[src/rtl/vliw_pkg.sv]
// Shared definitions for the VLIW issue controller and the control decoder.
package vliw_pkg;

  localparam int unsigned REG_ADDR_W_DEF = 4;

  localparam logic [4:0] STOREB = 5'b01100;
  localparam logic [4:0] LOADB  = 5'b01101;
  localparam logic [4:0] BRANCH = 5'b11010;
  localparam logic [4:0] JUMP   = 5'b11110;

  typedef enum logic [1:0] {
    RUN      = 2'd0,
    MEM_WAIT = 2'd1,
    FLUSH    = 2'd2,
    TRAP     = 2'd3
  } issueState_t;

endpackage

[src/rtl/vliw_hazard_unit.sv]
// Load-use comparator: flags a fetch bundle that reads the register a P1 loadb writes.
module vliw_hazard_unit
  import vliw_pkg::*;
#(
  parameter int unsigned REG_ADDR_W = REG_ADDR_W_DEF
) (
  input  logic                  p1Valid,
  input  logic [4:0]            p1MemOpcode,
  input  logic [REG_ADDR_W-1:0] p1MemRd,
  input  logic                  fValid,
  input  logic [REG_ADDR_W-1:0] fAluRs1,
  input  logic [REG_ADDR_W-1:0] fAluRs2,
  input  logic [REG_ADDR_W-1:0] fMemRs,
  output logic                  loadUse
);

  logic srcMatch;

  always_comb begin
    srcMatch = (p1MemRd == fAluRs1) || (p1MemRd == fAluRs2) || (p1MemRd == fMemRs);
    // r0 is hardwired zero, so a load targeting it never creates a dependency
    loadUse  = p1Valid && fValid && (p1MemOpcode == LOADB) && (p1MemRd != '0) && srcMatch;
  end

endmodule

[src/rtl/vliw_issue_ctrl.sv]
// Issue/sequencing controller for the 2-slot VLIW pipeline: P1 bundle register plus hazard FSM.
// Optional performance counters are enabled with `define VLIW_ISSUE_PERF_CNT_EN.
module vliw_issue_ctrl
  import vliw_pkg::*;
#(
  parameter int unsigned REG_ADDR_W    = REG_ADDR_W_DEF,
  parameter int unsigned FLUSH_BUBBLES = 1
) (
  input  logic                  clk,
  input  logic                  reset_n,
  input  logic                  f_valid,
  output logic                  f_ready,
  input  logic [6:0]            f_aluOpcode,
  input  logic [4:0]            f_memOpcode,
  input  logic [REG_ADDR_W-1:0] f_aluRs1,
  input  logic [REG_ADDR_W-1:0] f_aluRs2,
  input  logic [REG_ADDR_W-1:0] f_aluRd,
  input  logic [REG_ADDR_W-1:0] f_memRs,
  input  logic [REG_ADDR_W-1:0] f_memRd,
  output logic                  p1_valid,
  output logic [6:0]            p1_aluOpcode,
  output logic [4:0]            p1_memOpcode,
  output logic [REG_ADDR_W-1:0] p1_aluRs1,
  output logic [REG_ADDR_W-1:0] p1_aluRs2,
  output logic [REG_ADDR_W-1:0] p1_aluRd,
  output logic [REG_ADDR_W-1:0] p1_memRs,
  output logic [REG_ADDR_W-1:0] p1_memRd,
  input  logic                  memRead,
  input  logic                  memWrite,
  input  logic                  isBranch,
  input  logic                  isJump,
  input  logic                  alu_undefinedInstruction,
  input  logic                  mem_undefinedInstruction,
  input  logic                  branchTaken,
  output logic                  dmem_req,
  input  logic                  dmem_ack,
  output logic                  pc_redirect,
  output logic                  stall,
  output logic                  trap
`ifdef VLIW_ISSUE_PERF_CNT_EN
  ,
  output logic [15:0]           perf_stall_cnt,
  output logic [15:0]           perf_flush_cnt
`endif
);

  issueState_t state, stateNext;
  logic [2:0]  flushCnt, flushCntNext;
  logic        loadP1, clearP1;
  logic        memOp, takenCtl, undefInsn, loadUse;

  vliw_hazard_unit #(.REG_ADDR_W(REG_ADDR_W)) hazardUnit (
    .p1Valid    (p1_valid),
    .p1MemOpcode(p1_memOpcode),
    .p1MemRd    (p1_memRd),
    .fValid     (f_valid),
    .fAluRs1    (f_aluRs1),
    .fAluRs2    (f_aluRs2),
    .fMemRs     (f_memRs),
    .loadUse    (loadUse)
  );

  assign memOp     = p1_valid && (memRead || memWrite);
  assign takenCtl  = p1_valid && (isJump || (isBranch && branchTaken));
  assign undefInsn = p1_valid && (alu_undefinedInstruction || mem_undefinedInstruction);
  assign dmem_req  = memOp && ((state == RUN) || (state == MEM_WAIT));
  assign trap      = (state == TRAP);

  always_comb begin
    stateNext    = state;
    flushCntNext = flushCnt;
    f_ready      = 1'b0;
    stall        = 1'b0;
    pc_redirect  = 1'b0;
    loadP1       = 1'b0;
    clearP1      = 1'b0;
    case (state)
      TRAP: clearP1 = 1'b1;
      FLUSH: begin
        f_ready      = 1'b1;
        clearP1      = 1'b1;
        flushCntNext = flushCnt - 3'd1;
        if (flushCnt <= 3'd1) begin
          stateNext    = RUN;
          flushCntNext = '0;
        end
      end
      // MEM_WAIT shares RUN's priority chain so the ack cycle also retires P1
      RUN, MEM_WAIT: begin
        if (undefInsn) begin
          stateNext = TRAP;
          clearP1   = 1'b1;
        end else if (memOp && !dmem_ack) begin
          stateNext = MEM_WAIT;
          stall     = 1'b1;
        end else if (takenCtl) begin
          pc_redirect = 1'b1;
          f_ready     = 1'b1;
          clearP1     = 1'b1;
          if (FLUSH_BUBBLES > 1) begin
            stateNext    = FLUSH;
            flushCntNext = 3'(FLUSH_BUBBLES - 1);
          end else begin
            stateNext = RUN;
          end
        end else if (loadUse) begin
          stateNext = RUN;
          stall     = 1'b1;
          clearP1   = 1'b1;
        end else begin
          stateNext = RUN;
          f_ready   = 1'b1;
          loadP1    = f_valid;
          clearP1   = !f_valid;
        end
      end
    endcase
  end

  always_ff @(posedge clk) begin
    if (!reset_n) begin
      state        <= RUN;
      flushCnt     <= '0;
      p1_valid     <= 1'b0;
      p1_aluOpcode <= '0;
      p1_memOpcode <= '0;
      p1_aluRs1    <= '0;
      p1_aluRs2    <= '0;
      p1_aluRd     <= '0;
      p1_memRs     <= '0;
      p1_memRd     <= '0;
    end else begin
      state    <= stateNext;
      flushCnt <= flushCntNext;
      if (loadP1) begin
        p1_valid     <= 1'b1;
        p1_aluOpcode <= f_aluOpcode;
        p1_memOpcode <= f_memOpcode;
        p1_aluRs1    <= f_aluRs1;
        p1_aluRs2    <= f_aluRs2;
        p1_aluRd     <= f_aluRd;
        p1_memRs     <= f_memRs;
        p1_memRd     <= f_memRd;
      end else if (clearP1) begin
        p1_valid     <= 1'b0;
        p1_aluOpcode <= '0;
        p1_memOpcode <= '0;
        p1_aluRs1    <= '0;
        p1_aluRs2    <= '0;
        p1_aluRd     <= '0;
        p1_memRs     <= '0;
        p1_memRd     <= '0;
      end
    end
  end

`ifdef VLIW_ISSUE_PERF_CNT_EN
  always_ff @(posedge clk) begin
    if (!reset_n) begin
      perf_stall_cnt <= '0;
      perf_flush_cnt <= '0;
    end else begin
      if (stall && (perf_stall_cnt != '1))
        perf_stall_cnt <= perf_stall_cnt + 16'd1;
      if (pc_redirect && (perf_flush_cnt != '1))
        perf_flush_cnt <= perf_flush_cnt + 16'd1;
    end
  end
`endif

endmodule

[config.mk]
export PLATFORM = ihp-sg13g2
export DESIGN_NAME = vliw_issue_ctrl
export DESIGN_NICKNAME = d
export VERILOG_FILES = /design/src/rtl/vliw_pkg.sv /design/src/rtl/vliw_hazard_unit.sv /design/src/rtl/vliw_issue_ctrl.sv
export SDC_FILE = /design/constraint.sdc
export NUM_CORES = 1
export LEC_CHECK = 0
export ABC_AREA = 0
export BUFFER_PORTS_ARGS = -buffer_cell sg13g2_buf_2
export CAP_MARGIN = 10
export CORE_MARGIN = 20
export CORE_UTILIZATION = 35
export CTS_BUF_LIST = sg13g2_buf_4
export DETAILED_ROUTE_END_ITERATION = 7
export PLACE_DENSITY = 0.64
export SLEW_MARGIN = 30
export SYNTH_ARGS = -nofsm -noshare
export SYNTH_HDL_FRONTEND = slang
export SYNTH_SLANG_ARGS = --single-unit
[constraint.sdc]
create_clock -name clk -period 2.1 [get_ports clk]
set_clock_uncertainty 0.1 [all_clocks]
set_input_delay 0.21 -clock clk [delete_from_list [all_inputs] [get_ports clk]]
set_output_delay 0.21 -clock clk [all_outputs]
set_load 0.01 [all_outputs]
==> metrics.txt, run 1 <==
Post-Syn Instances=204; CP max FO=8; Min-Delay Startpoint=reset_n; core region area=0.00875 mm²; HP Class=input port to register; Die X=137 µm; Clock transition at path regs=40 ps; largest net degree at the start of global routing=9; Yosys reg bits=38; initial core utilization=0.377; fillers=548; quantity of hold-fixing buffers added after cts=0; wire length per cell=21.7 µm; CTS tree=done; pwr/cell area=370 mW/mm²; gr usage total=0.0555; power share of the clock group=0.199; Site Rows=24; maximum vdd drop=2.84 mV; Root Driver=buf_4; crit path buf inv count=1; switching fraction of total power=0.189; Total Power=1.63 mW; P_sw=0.307 mW; Post-CTS Setup Inserts=0; setup_tns=0 ps; total area of sequential cells=0.00186 mm²; dpl ws=451 ps; num ports=81; crit path max-delay cell type=o21ai_1; Worst-Margin Slew=399 ps; Max stage delay on crit path=350 ps; Initial DRC Count=75; crit end category=register; number of port buffers=80; Leak=287 nW; sequential share of the synthesized area=0.564; area of the multi-input gates=0.00113 mm²; Critical Path Start=p1_memRd[1]; Internal=1.32 mW; Diodes inserted=0; mapped cell area=0.00330 mm²; DRT Pass-1 Iters=4; max-fanout violation count=0; Min Hold Slack=43.1 ps; share of layout cells above drive strength 1=0.281; clock latency at the later pin of the worst-skew pair=230 ps; Startpoint Class=register; initial antenna violation count=0; normalized max-slew margin=0.841; die area=0.0188 mm²; Synth top area share=0.564; fin crit share=0.781; CTS sink count=38; Residual DRC=0; Final Hold Fails=0; RSZ-0062 raised after global routing=no; drt total wl=7.25 mm; cell family with most CP delay=compound AO/OA/AOI/OAI gates; Metal4 wire length=95 µm; NumNets Final=377; cts bufs inserted=9; Worst EP required=2110 ps; Synth area leader=dfrbpq_1; DRT antenna net count=0; vias per inst=4.65; yosys warns=1; status=completed; top post-synthesis cells by area=dfrbpq_1, o21ai_1, nand2_1; first-pass GRT wire length=11.3 mm; Setup CP Type=register to register; detailed placer's ending HPWL=6.08 mm; Area Overhead vs Synth=33.4%; Final WS setup=460 ps; Logic pwr share=0.131; Max Cap Violations=0; Metal3 WL post-DR=3.23 mm; Metal2 wire length=3.92 mm; GR Overflow Total=0; Seq pwr share=0.670; cts repair resizes=0; Distinct cells, synth=20; Syn Area/Cell=16.2 µm²; final core area utilization=0.503; Critical Path, Cell by Cell=xor2_1, nor4_1, nor4_1, o21ai_1, buf_1, o21ai_1; fin crit period=1640 ps; via count=1,552; Clock Path Buffers=2; routability cong.=0.521; final setup fails=0; Slew Limit Fails=0; Tap Count=0; FMAX=0.610 GHz; vias in the first global route=1,702; Critical R2R Launch=p1_memRd[1]; die height=137 µm; htree depth=3; CP Data Arrival Time=1650 ps
worst reg2reg max path, delay by kind of cell (launching register included):
kind	cells	stage delay, ps
and+or+nand+nor	2	380
xor gates and xnor gates	1	130
AOI/OAI and AO/OA	2	430
DFF	1	250
buffers and inverters	1	230
routing by layer:
layer,global-route usage,share of wire,up-vias
Metal5,0,0.00014,-
Metal4,0,0.013,2
Metal3,0.0873,0.45,12
Metal2,0.141,0.54,642
Metal1,-,-,896
cell type report:
type / count / share of cell area
Clock inverter: 2 / 0.00247
Inverter: 35 / 0.0433
Timing Repair Buffer: 89 / 0.181
Sequential cell: 38 / 0.423
Tie cell: 38 / 0.0627
Multi-Input combinational cell: 123 / 0.257
Clock buffer: 9 / 0.0297
stage by stage:
| stage | cells | instance area, µm² |
|---|---|---|
| final | 334 | 4400 |
| after global routing | 334 | 4400 |
| after CTS | 334 | 4400 |
| after detailed placement | 323 | 4260 |
| after global placement | 323 | 4260 |
| after floorplan | 241 | 3570 |
path summary, 6_finish.rpt:
| path | end | slack (ps) | cells past startpoint |
|---|---|---|---|
| setup / recovery | p1_aluOpcode[6] | 460 | 6 |
| hold / removal | state[0] | 40 | 2 |
| setup reg to reg | p1_aluOpcode[6] | 460 | 6 |
| hold reg to reg | p1_aluRd[2] | 180 | 2 |
state kept, by name (all words and copies together) (netlist names):
name and flops:
p1_aluOpcode 7, p1_aluRd 4, p1_memRd 4, p1_aluRs2 4, p1_aluRs1 4, p1_valid 1, p1_memRs 4, state 2
flushCnt 3, p1_memOpcode 5
cells in the mapped netlist:
library cell	instances
nor3_1	9
and3_1	1
nor4_1	7
nand3b_1	1
nor3_2	1
nor2b_1	3
buf_8	3
buf_4	1
nand2_1	35
buf_1	3
and2_1	2
a21oi_1	2
or2_1	1
dfrbpq_1	38
tiehi	1
o21ai_1	39
nand2b_1	3
nor2_1	7
xor2_1	12
inv_1	35
power groups by stage:
stage               Sequential [mW]  Combinational (mW)  Clock (mW)
floorplan                      1.11               0.113           0
global placement               1.10               0.214           0
detailed placement             1.10               0.217           0
CTS                            1.09               0.217       0.339
global route                   1.10               0.239       0.370
finish                         1.09               0.213       0.323
cell usage in the layout, fill, tap and decap left out, types with 3 or more instances in the layout:
| master | count |
|---|---|
| nor4_1 | 7 |
| nor2b_1 | 3 |
| nand2b_1 | 3 |
| buf_2 | 84 |
| o21ai_1 | 39 |
| nand2_1 | 35 |
| nor3_1 | 9 |
| buf_4 | 9 |
| inv_1 | 37 |
| nor2_1 | 7 |
| dfrbpq_1 | 38 |
| buf_1 | 5 |
| xor2_1 | 12 |
| tiehi | 38 |
logic make-up (layout without fill, tap and decap cells):
family,count (synthesis),after routing,synth area share
AND/OR/NAND/NOR,70,70,0.178
buffers and inverters,42,135,0.0902
AO/OA/AOI/OAI,41,41,0.113
flip-flops,38,38,0.564
XOR/XNOR,12,12,0.0528
other,1,38,0.00220
No activity file was read; power rests on OpenSTA's default activity.
==> run 2, diff against run 1 <==
--- a/config.mk
+++ b/config.mk
@@ -12,7 +12,7 @@
 export CORE_UTILIZATION = 35
 export CTS_BUF_LIST = sg13g2_buf_4
 export DETAILED_ROUTE_END_ITERATION = 7
-export PLACE_DENSITY = 0.64
+export PLACE_DENSITY = 0.66
 export SLEW_MARGIN = 30
 export SYNTH_ARGS = -nofsm -noshare
 export SYNTH_HDL_FRONTEND = slang
==> constraint.sdc (replaced) <==
create_clock -name clk -period 1.3 [get_ports clk]
set_clock_uncertainty 0.1 [all_clocks]
set_input_delay 0.13 -clock clk [delete_from_list [all_inputs] [get_ports clk]]
set_output_delay 0.13 -clock clk [all_outputs]
set_load 0.01 [all_outputs]
==> run 2 against run 1 <==
The flow now finishes with violations (setup timing). Flip-flop and latch count unchanged. Final cell count up 17%. Sequential power grew 61%. First-iteration DRC count decreased by 23%. Utilization up 10 points. Clock-buffer cell count stayed put. Register-to-register slack worse by 620 ps.
==> metrics.txt, run 2 (synthesis gave the netlist of run 1 again) <==
Slew Limit Fails=0 (unchanged); wire length per cell=21.2 µm (-2.1%); Worst R2R Setup Slack=-160 ps (-620 ps); final setup fails=34 (+34); fillers=466 (-15%); FF-to-FF End=p1_memOpcode[1]; initial antenna violation count=0 (unchanged); max reg flops=7 (unchanged); Worst Hold Path Cells=4 (+2); DRT antenna net count=0 (unchanged); die height=137 µm (unchanged); max-fanout violation count=0 (unchanged); Diodes inserted=0 (unchanged); final std cells w/o fill=390 (+17%); vias in the first global route=1,872 (+10%); clock latency at the later pin of the worst-skew pair=230 ps (about the same); largest net degree at the start of global routing=9 (unchanged); CP Data Arrival Time=1470 ps (-180 ps); dpl cells=335 (+3.7%); DRT Pass-1 Iters=5 (+1); gr usage total=0.0600 (+0.00448); num ports=81 (unchanged); Total Power=2.80 mW (+72%); reg2reg path depth=9 (+3); detailed placer's ending HPWL=6.22 mm (+2.4%); Largest regs=p1_aluOpcode x7, p1_memOpcode x5; CP endpoint=p1_memOpcode[1]; Max stage delay on crit path=220 ps (-130 ps); Tap Count=0 (unchanged); maximum vdd drop=4.15 mV (+46%); normalized max-slew margin=0.922 (+0.0816); Worst EP required=1310 ps (-800 ps); via count=1,796 (+16%); HP Class=input port to register; crit path max-delay cell type=dfrbpq_2; CTS sink count=38 (unchanged); setup_tns=-4380 ps (-4380 ps); GR Overflow Total=0 (unchanged); Die X=137 µm (unchanged); NumNets Final=433 (+15%); status=complete, but fails checks; cts bufs inserted=9 (unchanged); number of port buffers=80 (unchanged); failing checks=setup timing; Critical Path Start=p1_memRd[3]; Residual DRC=0 (unchanged); Min Hold Slack=112 ps (+68.8 ps); most frequent cells in the layout=buf_2, o21ai_1, tiehi, inv_1; CTS tree=done; Site Rows=24 (unchanged); fin crit period=1460 ps (-184 ps); Worst-Margin Slew=195 ps (-205 ps); initial core utilization=0.377 (unchanged); routability cong.=0.532 (+2.1%); RSZ-0062 raised after global routing=yes; htree depth=3 (unchanged); share of layout cells above drive strength 1=0.318 (+0.0365); commonest non-fill, non-tap cell in the layout=buf_2; Setup CP Type=register to register; Clock transition at path regs=40 ps (about the same); Startpoint Class=register; Root Driver=buf_4; Final WS setup=-156 ps (-616 ps); FMAX=0.687 GHz (+13%); CP max FO=5 (-3); pwr/cell area=528 mW/mm² (+43%); Largest Register=p1_aluOpcode; fin crit share=1.12 (+0.339); Final Hold Fails=0 (unchanged); crit end category=register; Critical Path, Cell by Cell=buf_2, xor2_1, nor4_2, buf_1, nor4_2, o21ai_1, buf_2, buf_2, o21ai_1; Leak=253 nW (-12%); Critical Path Most Common Cell=buf_2; drt total wl=8.29 mm (+14%); Clock Path Buffers=2 (unchanged); Initial DRC Count=58 (-23%); Area Overhead vs Synth=60.6%; vias per inst=4.61 (-0.89%); Critical R2R Launch=p1_memRd[3]; core region area=0.00875 mm² (unchanged); Max Cap Violations=0 (unchanged); first-pass GRT wire length=12.3 mm (+9.6%); die area=0.0188 mm² (unchanged)
-- run 2: changes by cell type in the layout (fill, tap and decap cells not counted), sizes merged --
cell	before	now
dlygate4sd3	0	33
buf	98	121
-- run 2: worst min path at each step --
stage	start	to	slack [ps]
2_1_floorplan	reset_n	state[0]	120
3_3_place_gp	p1_aluRd[3]	p1_aluRd[3]	170
3_5_place_dp	p1_aluRs2[0]	p1_aluRs2[0]	180
4_1_cts	f_aluRs1[2]	p1_aluRs1[2]	1
5_1_grt	dmem_ack	p1_valid	100
6_report	mem_undefinedInstruction	p1_valid	110
-- run 2: cell type report --
| type | instances | area [µm²] | area share |
|---|---|---|---|
| timing repair buffer | 145 | 1600 | 0.301 |
| inverter | 35 | 191 | 0.0360 |
| clock buffer | 9 | 131 | 0.0247 |
| multi-input combinational | 123 | 1220 | 0.229 |
| clock inverter | 2 | 10.9 | 0.00205 |
| tie | 38 | 276 | 0.0521 |
| sequential | 38 | 1880 | 0.354 |
-- run 2: stage by stage --
| stage | cell area, µm² | utilization | setup WS (ps) |
|---|---|---|---|
| floorplan | 3570 | - | 88.9 |
| global placement | 4430 | 0.506 | -16.1 |
| detailed placement | 4430 | 0.506 | -77.6 |
| CTS | 5210 | 0.595 | -99.3 |
| global route | 5300 | 0.605 | -240 |
| finish | 5300 | 0.605 | -156 |
-- run 2: repair_timing --
action	CTS	global route
setup buffers	4	7
hold buffers	32	1
resized for setup	15	7
hold endpoints to repair	32	1
endpoints found under the setup margin	33	35
pin swaps	5	9
-- run 2: routing by layer --
| layer | up-vias | global-route usage | wire length [µm] |
|---|---|---|---|
| Metal1 | 1014 | - | - |
| Metal3 | 30 | 0.0870 | 3420 |
| Metal5 | - | 0 | 2 |
| Metal4 | 2 | 0 | 105 |
| Metal2 | 750 | 0.163 | 4760 |
-- run 2: power breakdown --
group | internal [mW] | switching [mW] | total, mW
logic | 0.269 | 0.228 | 0.497
registers | 1.72 | 0.0433 | 1.76
clock network | 0.258 | 0.277 | 0.535
-- run 2: critical path: cells and delay by family, from the launching register on --
kind | cells | cell delay (ps)
buf+inv | 4 | 480
simple gates | 2 | 230
flops | 1 | 220
compound gates | 2 | 190
xor+xnor | 1 | 120
==> run 3, diff against run 2 <==
--- a/config.mk
+++ b/config.mk
@@ -12,7 +12,9 @@
 export CORE_UTILIZATION = 35
 export CTS_BUF_LIST = sg13g2_buf_4
 export DETAILED_ROUTE_END_ITERATION = 7
+export GPL_TIMING_DRIVEN = 0
 export PLACE_DENSITY = 0.66
+export SETUP_SLACK_MARGIN = 0.05
 export SLEW_MARGIN = 30
 export SYNTH_ARGS = -nofsm -noshare
 export SYNTH_HDL_FRONTEND = slang
==> run 3 against run 2 <==
The flow still finishes with violations (setup timing). Flip-flop and latch count unchanged. Utilization increased by 0.46 points. Global-route usage about the same. Die area unchanged. Combinational power increased by 8.0%. Via count decreased by 0.50%. Wire length decreased by 1.6%. Total power increased by 1.1%. Critical path depth decreased by 2. Fmax increased by 4.9%. Register-to-register slack improved by 80 ps. Critical path type is now register to output pin. Critical endpoint is now stall.
==> metrics.txt, run 3 (synthesis gave the netlist of run 1 again) <==
Die X=137 µm (unchanged); Critical Path Most Common Cell=buf_2; FMAX=0.720 GHz (+4.9%); CP max FO=5 (unchanged); dpl cells=327 (-2.4%); Startpoint Class=register; gr usage total=0.0605 (+0.000475); Final WS setup=-88.0 ps (+67.6 ps); Initial DRC Count=71 (+22%); clock latency at the later pin of the worst-skew pair=230 ps (about the same); maximum vdd drop=11.7 mV (+180%); Min-Delay Startpoint=reset_n; reg2reg path depth=9 (unchanged); final setup fails=31 (-8.8%); CTS tree=done; DRT antenna net count=0 (unchanged); Clock Path Buffers=2 (unchanged); normalized max-slew margin=0.918 (-0.00480); initial core utilization=0.377 (unchanged); Critical Path, Cell by Cell=xor2_1, nor4_2, buf_2, nor3_2, o21ai_1, and2_1, buf_2; Max stage delay on crit path=220 ps (about the same); cell family with most CP delay=simple AND/OR/NAND/NOR gates; FF-to-FF End=p1_memRd[3]; Placed Area=0.00434 mm² (-2.2%); detailed placer's ending HPWL=5.98 mm (-3.9%); crit end category=output pin; htree depth=3 (unchanged); Leak=250 nW (-1.1%); DRT Pass-1 Iters=4 (-1); Setup CP Type=register to output pin; largest net degree at the start of global routing=9 (unchanged); Worst-Margin Slew=207 ps (+12.0 ps); max-fanout violation count=0 (unchanged); Diodes inserted=0 (unchanged); max reg flops=7 (unchanged); routability cong.=0.531 (about the same); number of port buffers=80 (unchanged); vias in the first global route=1,880 (+0.43%); CTS sink count=38 (unchanged); commonest non-fill, non-tap cell in the layout=buf_2; HP Class=input port to register; CP Data Arrival Time=1160 ps (-310 ps); Total Power=2.83 mW (+1.1%); GR Overflow Total=0 (unchanged); Area Overhead vs Synth=61.8%; Worst EP required=1070 ps (-240 ps); die height=137 µm (unchanged); vias per inst=4.64 (+0.79%); fin area=0.00534 mm² (+0.75%); wire length per cell=21.2 µm (-0.28%); Max Cap Violations=0 (unchanged); Hold EP=flushCnt[0]; setup_tns=-1980 ps (+2390 ps); Worst Hold Path Cells=3 (-1); initial antenna violation count=0 (unchanged); num ports=81 (unchanged); fin crit share=1.07 (-0.0520); share of layout cells above drive strength 1=0.301 (-0.0167); Worst R2R Setup Slack=-80 ps (+80 ps); Clock transition at path regs=40 ps (about the same); cts bufs inserted=9 (unchanged); Largest regs=p1_aluOpcode x7, p1_memOpcode x5; NumNets Final=428 (-1.2%); most frequent cells in the layout=buf_2, o21ai_1, tiehi, inv_1, nand2_1; Final Hold Fails=0 (unchanged); Critical R2R Launch=p1_memRd[3]; fin crit period=1390 ps (-67.6 ps); RSZ-0062 raised after global routing=yes; Site Rows=24 (unchanged); Tap Count=0 (unchanged); pwr/cell area=529 mW/mm² (+0.30%); die area=0.0188 mm² (unchanged); final std cells w/o fill=385 (-1.3%); drt total wl=8.16 mm (-1.6%); status=complete, but fails checks; failing checks=setup timing; via count=1,787 (-0.50%); first-pass GRT wire length=12.6 mm (+1.9%); crit path max-delay cell type=dfrbpq_2; Slew Limit Fails=0 (unchanged); core region area=0.00875 mm² (unchanged); Residual DRC=0 (unchanged); crit path buf inv count=2 (-2); Root Driver=buf_4; Largest Register=p1_aluOpcode
==> run 3: power breakdown <==
group | total [mW] | switching, mW | internal, mW
clock network | 0.525 | 0.267 | 0.258
registers | 1.76 | 0.0456 | 1.72
logic | 0.537 | 0.228 | 0.309
total | 2.83 | 0.540 | 2.28
==> run 3: worst min-delay path, delay by kind of cell <==
family        cells  cell delay (ps)
simple gates      1               70
buf+inv           2              180
==> run 3: worst max path at each step <==
stage	cells after the start	from	slack (ps)	endpoint
4_1_cts	7	p1_memRd[0]	-100	stall
3_5_place_dp	8	p1_memRd[1]	-380	p1_aluRs1[0]
3_3_place_gp	7	p1_memRd[1]	-170	p1_memRs[2]
6_report	7	p1_memRd[3]	-90	stall
5_1_grt	7	p1_memRd[1]	-180	stall
2_1_floorplan	7	p1_memRd[3]	90	p1_aluOpcode[0]
==> run 3: repair_timing <==
action                                  in CTS  in global routing
setup buffers                               10                  4
endpoints found under the hold margin       33                  0
resized for setup                           27                  3
hold buffers                                33                  0
pin swaps                                   11                  3
cloned                                       0                  0
endpoints found under the setup margin      35                 35
==> run 3: cell type report <==
cell class | instances | area, µm²
fill | 470 | 3410
sequential | 38 | 1870
timing repair buffer | 133 | 1550
multi-input combinational | 123 | 1200
tie | 38 | 276
inverter | 35 | 191
clock buffer | 9 | 131
buffer | 7 | 107
clock inverter | 2 | 10.9
==> run 3: metrics by stage <==
stage	setup slack (ps)	util	hold slack [ps]
2_1_floorplan	88.9	-	120
3_3_place_gp	-169	0.490	171
3_5_place_dp	-377	0.495	176
4_1_cts	-98.4	0.605	68.4
5_1_grt	-176	0.610	71.3
6_report	-88.0	0.610	81.1
==> run 3: layer usage <==
layer | global-route usage | wire length (µm) | vias to the layer above
Metal2 | 0.169 | 4780 | 760
Metal5 | 0 | 0 | -
Metal4 | 0 | 82 | 0
Metal3 | 0.0842 | 3290 | 22
Metal1 | - | - | 1005
